File: config.mk
export PLATFORM = asap7
export DESIGN_NAME = out_port_fifo
export DESIGN_NICKNAME = d
export VERILOG_FILES = /design/src/rtl/out_port_fifo.sv
export SDC_FILE = /design/constraint.sdc
export NUM_CORES = 1
export LEC_CHECK = 0
export ABC_AREA = 1
export BUFFER_PORTS_ARGS = -buffer_cell BUFx4_ASAP7_75t_R
export CAP_MARGIN = 20
export CORE_ASPECT_RATIO = 0.8
export CORE_UTILIZATION = 63
export CORNER = TC
export DETAILED_ROUTE_END_ITERATION = 8
export PLACE_DENSITY = 0.92
export SKIP_CTS_REPAIR_TIMING = 1
export SYNTH_ARGS = -nofsm -noshare
export SYNTH_HDL_FRONTEND = slang
export SYNTH_SLANG_ARGS = --single-unit
File: constraint.sdc
# times in ps, capacitances in fF
create_clock -name clk -period 650 [get_ports clk]
set_clock_uncertainty 10 [all_clocks]
set_input_delay 130 -clock clk [delete_from_list [all_inputs] [get_ports clk]]
set_output_delay 130 -clock clk [all_outputs]
set_load 1 [all_outputs]
File: src/rtl/out_port_fifo.sv
// Output-port FIFO: buffers accumulator values written on OUT strobes and drains them over valid/ready.
// Optional build macro OUT_PORT_TAG_EN adds a PC-address tag stored alongside each entry.
module out_port_fifo #(
  parameter int DATA_WIDTH = 8,
  parameter int DEPTH      = 4,
  parameter int ADDR_WIDTH = 6
) (
  input  logic                    clk,
  input  logic                    Reset,
  input  logic                    wr_en_i,
  input  logic [DATA_WIDTH-1:0]   wr_data_i,
`ifdef OUT_PORT_TAG_EN
  input  logic [ADDR_WIDTH-1:0]   wr_addr_i,
  output logic [ADDR_WIDTH-1:0]   out_addr_o,
`endif
  output logic                    full_o,
  output logic [$clog2(DEPTH):0]  count_o,
  output logic                    overflow_o,
  output logic                    out_valid_o,
  input  logic                    out_ready_i,
  output logic [DATA_WIDTH-1:0]   out_data_o
);

  localparam int PTR_W = $clog2(DEPTH);
  localparam int CNT_W = PTR_W + 1;
`ifdef OUT_PORT_TAG_EN
  localparam int ENTRY_W = ADDR_WIDTH + DATA_WIDTH;
`else
  localparam int ENTRY_W = DATA_WIDTH;
`endif

  // Pointer wrap relies on DEPTH being a power of two.
  if (DEPTH < 2 || (DEPTH & (DEPTH - 1)) != 0 || ADDR_WIDTH < 1) begin : g_bad_cfg
    $error("out_port_fifo: DEPTH must be a power of 2 >= 2 and ADDR_WIDTH >= 1");
  end

  logic [ENTRY_W-1:0] mem_q [DEPTH];
  logic [ENTRY_W-1:0] mem_d [DEPTH];
  logic [PTR_W-1:0]   rd_ptr_q, rd_ptr_d;
  logic [PTR_W-1:0]   wr_ptr_q, wr_ptr_d;
  logic [CNT_W-1:0]   count_q, count_d;
  logic               overflow_q, overflow_d;
  logic               push, pop;
  logic [ENTRY_W-1:0] wr_entry;
  logic [ENTRY_W-1:0] rd_entry;

`ifdef OUT_PORT_TAG_EN
  assign wr_entry = {wr_addr_i, wr_data_i};
`else
  assign wr_entry = wr_data_i;
`endif

  assign full_o      = (count_q == CNT_W'(DEPTH));
  assign out_valid_o = (count_q != '0);
  assign count_o     = count_q;
  assign overflow_o  = overflow_q;

  // A pop frees a slot in the same edge, so a full FIFO still accepts a write then.
  assign pop  = out_valid_o && out_ready_i;
  assign push = wr_en_i && (!full_o || pop);

  always_comb begin
    mem_d      = mem_q;
    rd_ptr_d   = rd_ptr_q;
    wr_ptr_d   = wr_ptr_q;
    count_d    = count_q;
    overflow_d = overflow_q;

    if (push) begin
      mem_d[wr_ptr_q] = wr_entry;
      wr_ptr_d        = wr_ptr_q + PTR_W'(1);
    end
    if (pop) begin
      rd_ptr_d = rd_ptr_q + PTR_W'(1);
    end

    case ({push, pop})
      2'b10:   count_d = count_q + CNT_W'(1);
      2'b01:   count_d = count_q - CNT_W'(1);
      default: count_d = count_q;
    endcase

    if (wr_en_i && !push) begin
      overflow_d = 1'b1;
    end
  end

  // Storage is cleared too so out_data_o reads zero straight out of reset.
  always_ff @(posedge clk) begin
    if (Reset) begin
      rd_ptr_q   <= '0;
      wr_ptr_q   <= '0;
      count_q    <= '0;
      overflow_q <= 1'b0;
      for (int i = 0; i < DEPTH; i++) begin
        mem_q[i] <= '0;
      end
    end else begin
      rd_ptr_q   <= rd_ptr_d;
      wr_ptr_q   <= wr_ptr_d;
      count_q    <= count_d;
      overflow_q <= overflow_d;
      mem_q      <= mem_d;
    end
  end

  assign rd_entry   = mem_q[rd_ptr_q];
  assign out_data_o = rd_entry[DATA_WIDTH-1:0];
`ifdef OUT_PORT_TAG_EN
  assign out_addr_o = rd_entry[ENTRY_W-1:DATA_WIDTH];
`endif

endmodule

==> results of run 1 <==
## how the worst min path moves through the flow
| stage | from | end | slack (ps) | cells past startpoint |
|---|---|---|---|---|
| 5_1_grt | mem_q[15] | mem_q[15] | 43 | 1 |
| 6_report | mem_q[11] | mem_q[11] | 41 | 1 |
| 3_3_place_gp | mem_q[13] | mem_q[13] | 42 | 1 |
| 2_1_floorplan | mem_q[14] | mem_q[14] | 40 | 1 |
| 3_5_place_dp | mem_q[11] | mem_q[11] | 43 | 1 |
| 4_1_cts | mem_q[11] | mem_q[11] | 42 | 1 |
## cell usage in the layout, fill, tap and decap left out, drive strengths merged
cell type and n:
OA21 21, AND3 19, XOR2 1, AOI21 20, NOR2 23, DFFHQN 40
NAND3 3, NAND2 14, OR3 1, OR4 1, BUF 34, OAI21 18
AND2 4, INV 14, AO21 34
## cells in the mapped netlist (all sizes together)
master,number,area (um2)
OR3,1,0.0875
AO21,34,2.97
OAI21,18,2.10
NOR2,23,2.07
OR4,1,0.102
OA21,21,2.14
NAND2,14,1.34
NAND3,3,0.744
BUF,12,1.08
INV,14,0.612
AND2,4,0.408
XOR2,1,0.160
DFFHQN,40,11.7
AND3,19,1.66
AOI21,20,2.33
## through the flow
stage	setup slack [ps]	instances	area, um2	util	power, W
global placement	232	283	32.3	0.715	0.000136
detailed placement	233	284	32.5	0.719	0.000137
floorplan	316	225	29.5	-	0.000124
CTS	170	291	33.2	0.733	0.000172
finish	165	291	33.2	0.733	0.000172
global route	147	291	33.2	0.733	0.000177
## cell type report
| cell class | instances | area share |
|---|---|---|
| clock buffers | 7 | 0.0193 |
| inverters | 14 | 0.0185 |
| multi-input cells | 159 | 0.486 |
| flip-flops and latches | 40 | 0.352 |
| well taps | 44 | 0.0387 |
| repair buffers | 27 | 0.0857 |
## state kept, by name (all words and copies together), names as in the netlist
signal	flops
count_o	3
mem_q	32
overflow_o	1
rd_ptr_q	2
wr_ptr_q	2
## layer usage
metal | part of all wire | global-route usage | up-vias
M1 | - | - | 808
M2 | 0.38 | 0.224 | 1068
M3 | 0.48 | 0.156 | 122
M4 | 0.11 | 0.0280 | 27
M5 | 0.031 | 0.0277 | 0
M6 | 0 | 0 | 0
M7 | 0 | 0 | -
## report_power, final
group	switching, W	internal [W]	total (W)
combinational	0.0000247	0.0000245	0.0000492
sequential	0.00000581	0.0000791	0.0000850
clock	0.0000222	0.0000158	0.0000380
total	0.0000526	0.000119	0.000172
## cells by family (layout without fill, tap and decap cells)
kind of cell              count (synthesis)  after routing  share of synthesized area
AOI/OAI and AO/OA                        93             93                      0.324
xor gates and xnor gates                  1              1                    0.00544
buffers and inverters                    26             48                     0.0574
DFF                                      40             40                      0.396
and+or+nand+nor                          65             65                      0.218
==> run summary, run 1 <==
The clock root buffer is BUFx2. The sequential cell area fraction in the yosys report is 0.396. The detailed router put a total of 196 um of wire on M2. The fill cell instance count of the final layout was 220. The first-pass GRT wire length is 864 um, and the number of distinct standard cells referenced by the synthesized netlist is 22. The slowest stage of the critical path belongs to the cell DFFHQNx1. For this design the top-level I/O count stands at 26.

The average via count per standard cell came out at 6.96. Kind of cell adding the most delay to the critical path: flip-flops. The final antenna-violating net count was 0; the total stage count of the critical path was 5.

The logs give 0.523 for the last weighted congestion value of the routability-driven placer and 237 for the post-synthesis net count. Synthesis inferred 40 register bits. Entering global routing, the biggest net connects 38 pins.

Setup repair after global routing left no endpoint under its margin. The tools report the register-to-register setup slack as 330 ps. By instance count, the cell type seen most on the critical path is AO21x1. The ratio of total power to cell area was 5190 nW/um2; the number of max-cap violations was 0. The run gives 29.5 um2 as the cell area after synthesis. The die covers 78.3 um2. At the pin with the least slew margin, the transition time is 134 ps. The tools report the end point of the critical path as out_data_o[3].

For this design the static power due to leakage is 29.3 nW. For the count of yosys warnings during synthesis, the log shows 1. Buffers placed on the I/O ports in this run total 25. Summing all multi-input logic gate instances after layout gives 16.1 um2.

The final net count was 259; the worst-path maximum fanout was 18. The setup-violating endpoint count in the final report came out at 0. The launch point of the worst reg-to-reg path was count_o[0]. The clock net in this run drives a total of 40 sinks.

The H-tree was split into 2 levels. The area growth from synthesis to final layout came out at 12.5%. The endpoint identified for the worst register-to-register timing path is mem_q[12]. Registers take 11.7 um2.

The effective utilization at floorplan is 0.652, and the maximum VDD drop is 1.75 mV. The number of cells on the worst reg-to-reg path is 7. Detailed routing placed a total of 245 um of wire on M3. Remaining max-slew budget at the tightest pin: 0.580. For the total length of routed M4 wires, the log shows 54 um. The DRC marker count from the first detailed-route iteration was 36; the floorplan die height was 8.12 um. Adding up every negative setup slack in the final design gives 0 ps. The first TritonRoute pass finished after 4 iterations. Counting along the longest clock path gives a buffer depth of 2.

Hold timing on the final database bottoms out at a slack of 41.0 ps. Tracing the worst setup path back leads to its startpoint at rd_ptr_q[1]. Synthesis produced 225 cells. The overall fraction of global-route tracks in use is 0.0883. Final count of hold timing violations: 0. The clock reaches the later pin of the worst-skew pair after 52 ps.

The detailed router placed 2,025 vias in this run. The type of the worst setup path was reg -> out. The path class of the tightest hold or removal check is reg -> reg.

Global routing finished with a remaining overflow of 0. At the worst endpoint, the required time is 510 ps. The ratio of cells with drive above 1 in the final layout is 0.263, and the clock-pin transition on the worst setup and hold timing paths is 34 ps. The flow ran to the end, and the final reports show no timing, DRC or antenna violations.

The stage delay of the slowest cell on the critical path came out at 109 ps. A synthesized cell averages 0.131 um2. The minimum clock period after layout was 485 ps; the clock buffer count from CTS was 5. TritonCTS built the clock tree.

The final layout contains routed wiring with a total length of 512 um. Traced cell by cell, the critical path runs through INVx1 > AO21x1 > AO21x1 > NAND2x1 > BUFx4. The worst setup path is launched from a flop. The initialized floorplan defines 22 standard-cell rows. The total inserted antenna cells came out at 0.

The via count of the first global-routing pass is 1,895, and the final routed DRC violation total is 0. The final number of max-transition violations came out at 0. STA classifies the critical path endpoint as an output pin.

The HPWL after detailed placement is 375 um. Dividing the detail-routed wire length by the instance count gives 1.76 um. The period utilization is 0.746.

The critical path contains buffers and inverters numbering 2 combined. The fmax was 2.06 GHz; the chip width was 9.65 um. Data on the critical path arrives at its endpoint at 345 ps. The region available for standard cell placement spans 45.2 um2.
Power figures use the tool's default switching activity.
==> inputs of run 2 (changes only) <==
Settings changed: CORE_UTILIZATION 63 to 58, PLACE_DENSITY 0.92 to 0.87.
Clock period 650 ps to 498 ps, I/O delays scaled along.
==> run 2 against run 1 <==
Register-to-register slack worse by 160 ps. Power is 33% higher. Non-clock buffer count is 1 higher. Critical endpoint is now out_data_o[2]. Highest routed layer unchanged.
==> run summary, run 2 (synthesis results as in run 1) <==
The maximum VDD drop is 2.41 mV (+38%). On the critical path the largest part of the delay comes from buffers and inverters. Number of max-cap violations: 0 (unchanged). The cell occurring most often along the worst timing path is AO21x1. The class of the tightest hold or removal check is reg -> reg. The kind of start point of the critical path was a flop. The run gives 0 ps (unchanged) as the accumulated negative setup slack.

The buffering stage count on the worst path with inverters included is 3 (+1). The via count of the first global-routing pass is 1,805 (-4.7%), and the placeable core region is 49.3 um2 (+9.0%). The run gives 41.1 ps (+0.139 ps) as the final hold slack.

The last weighted congestion value of the routability-driven placer is 0.505 (-3.4%), and the first-pass GRT wire length is 841 um (-2.7%). Final net count: 260 (+0.39%). Setup repair after global routing left no endpoint under its margin. The library cell used most frequently in the layout, excluding fill and tap cells, is DFFHQNx1. The floorplan die height was 8.38 um (+3.2%); the number of I/O port buffers was 25 (unchanged).

STA classifies the critical path endpoint as an output pin. The tools report the arrival time of the worst setup path as 309 ps (-36 ps). The worst-path maximum fanout works out to 18 (unchanged). The setup slack of the critical path after layout came out at 79.4 ps (-85.7 ps). Traced cell by cell, the critical path runs through BUFx3 > INVx1 > AO21x1 > AO21x1 > NAND2x1 > BUFx4. The chip width works out to 9.97 um (+3.3%). The final wirelength came out at 511 um (-0.20%). The stage delay of the slowest cell on the critical path works out to 59 ps (-50 ps). The period utilization was 0.841; the average via count per standard cell was 6.81 (-2.2%). The minimum setup slack after placement was 148 ps (-85.0 ps). The run gives 0 (unchanged) as the total inserted antenna cells. The clock buffer count from CTS was 5 (unchanged); the clock net sink count was 40 (unchanged). The largest buffer count on any clock path is 2 (unchanged). The critical path in this run is classified as reg -> out. The final count of hold timing violations is 0 (unchanged).

The root buffer cell chosen for the clock tree is BUFx2. The logic depth of the worst register-to-register path is 7 (unchanged). The final number of max-transition violations is 0 (unchanged), and the number of instances on the worst hold path is 1 (unchanged).

The area growth from synthesis to final layout was 13.3%; the overall fraction of global-route tracks in use was 0.0798 (-0.00854). The required time of the worst setup path came out at 388 ps (-122 ps). The remaining max-slew budget at the tightest pin was 0.612 (+0.0319).

The total stage count of the critical path came out at 6 (+1). The logs give 54 ps (about the same) for the latest clock arrival within the worst-skew pair and 29.6 nW (+0.94%) for the leakage power figure. The number of placement rows was 23 (+4.5%). On the critical path, the stage with the largest delay is an instance of INVx1. The first-pass iteration count of the detailed router was 2 (-2); the clock-pin transition on the worst setup and hold timing paths was 37 ps (+3 ps). The ratio of total power to cell area came out at 6840 nW/um2 (+32%).

The final routed DRC violation total is 0 (unchanged), and the post-detailed-route wirelength per cell is 1.73 um (-1.5%). The overflow left after global routing is 0 (unchanged), and the transition time at the pin with the least slew margin is 124 ps (-10.2 ps). The tools report the setup-violating endpoint count in the final report as 0 (unchanged). The number of H-tree levels is 2 (unchanged). The logs give 83.5 um2 (+6.6%) for the full die area and 367 um (-2.2%) for the detailed placer's ending HPWL. The tools report the maximum number of pins on one net before global-route repair as 31 (-18%). The total number of vias is 2,008 (-0.84%), and the final antenna-violating net count is 0 (unchanged). The library cells used most frequently in the layout, excluding fill and tap cells, are 40 x DFFHQNx1, 34 x AO21x1, 25 x BUFx4. Fill cell instance count of the final layout: 249 (+13%). The ratio of cells with drive above 1 in the final layout was 0.269 (+0.00592); the fmax was 2.39 GHz. The run finished with clean final reports. The tools report the effective utilization at floorplan as 0.598 (-0.0538).

DRC marker count from the first detailed-route iteration: 62 (+72%). Register ranked first by flip-flop count: mem_q. The flip-flop count of the largest register after layout works out to 32 (unchanged). TritonCTS built the clock tree. The minimum clock period after layout was 419 ps; the total I/O pin count was 26 (unchanged). The power consumption was 0.000228 W (+33%).
run 2: report_power, final:
group	internal (W)	total (W)	switching, W
sequential	0.000103	0.000110	0.00000677
clock	0.0000214	0.0000530	0.0000315
combinational	0.0000321	0.0000655	0.0000334
total	0.000157	0.000228	0.0000717
run 2: cell type report:
type                    count  area [um2]  area share
multi-input cells         159        16.1       0.483
clock inverters             1      0.0729     0.00218
flip-flops and latches     40        11.7       0.349
repair buffers             28        2.93      0.0878
inverters                  14       0.612      0.0183
well taps                  46        1.34      0.0402
clock buffers               7       0.642      0.0192
run 2: stage by stage:
stage,area [um2],utilization,cells
floorplan,29.5,-,225
global placement,32.5,0.659,286
detailed placement,32.7,0.663,287
CTS,33.4,0.677,295
global route,33.4,0.677,295
finish,33.4,0.677,295
run 2: layer usage:
metal,up-vias,track usage,wire length [um]
M7,-,0,0
M6,0,0,0
M5,0,0.0274,20
M4,26,0.0257,47
M3,108,0.141,231
M2,1063,0.198,211
M1,811,-,-
run 2: path summary, 6_finish.rpt:
kind | end | start | slack [ps]
max | out_data_o[2] | rd_ptr_q[1] | 79
min | mem_q[1] | mem_q[1] | 41
max reg2reg | mem_q[27] | count_o[0] | 174
min reg2reg | mem_q[1] | mem_q[1] | 41
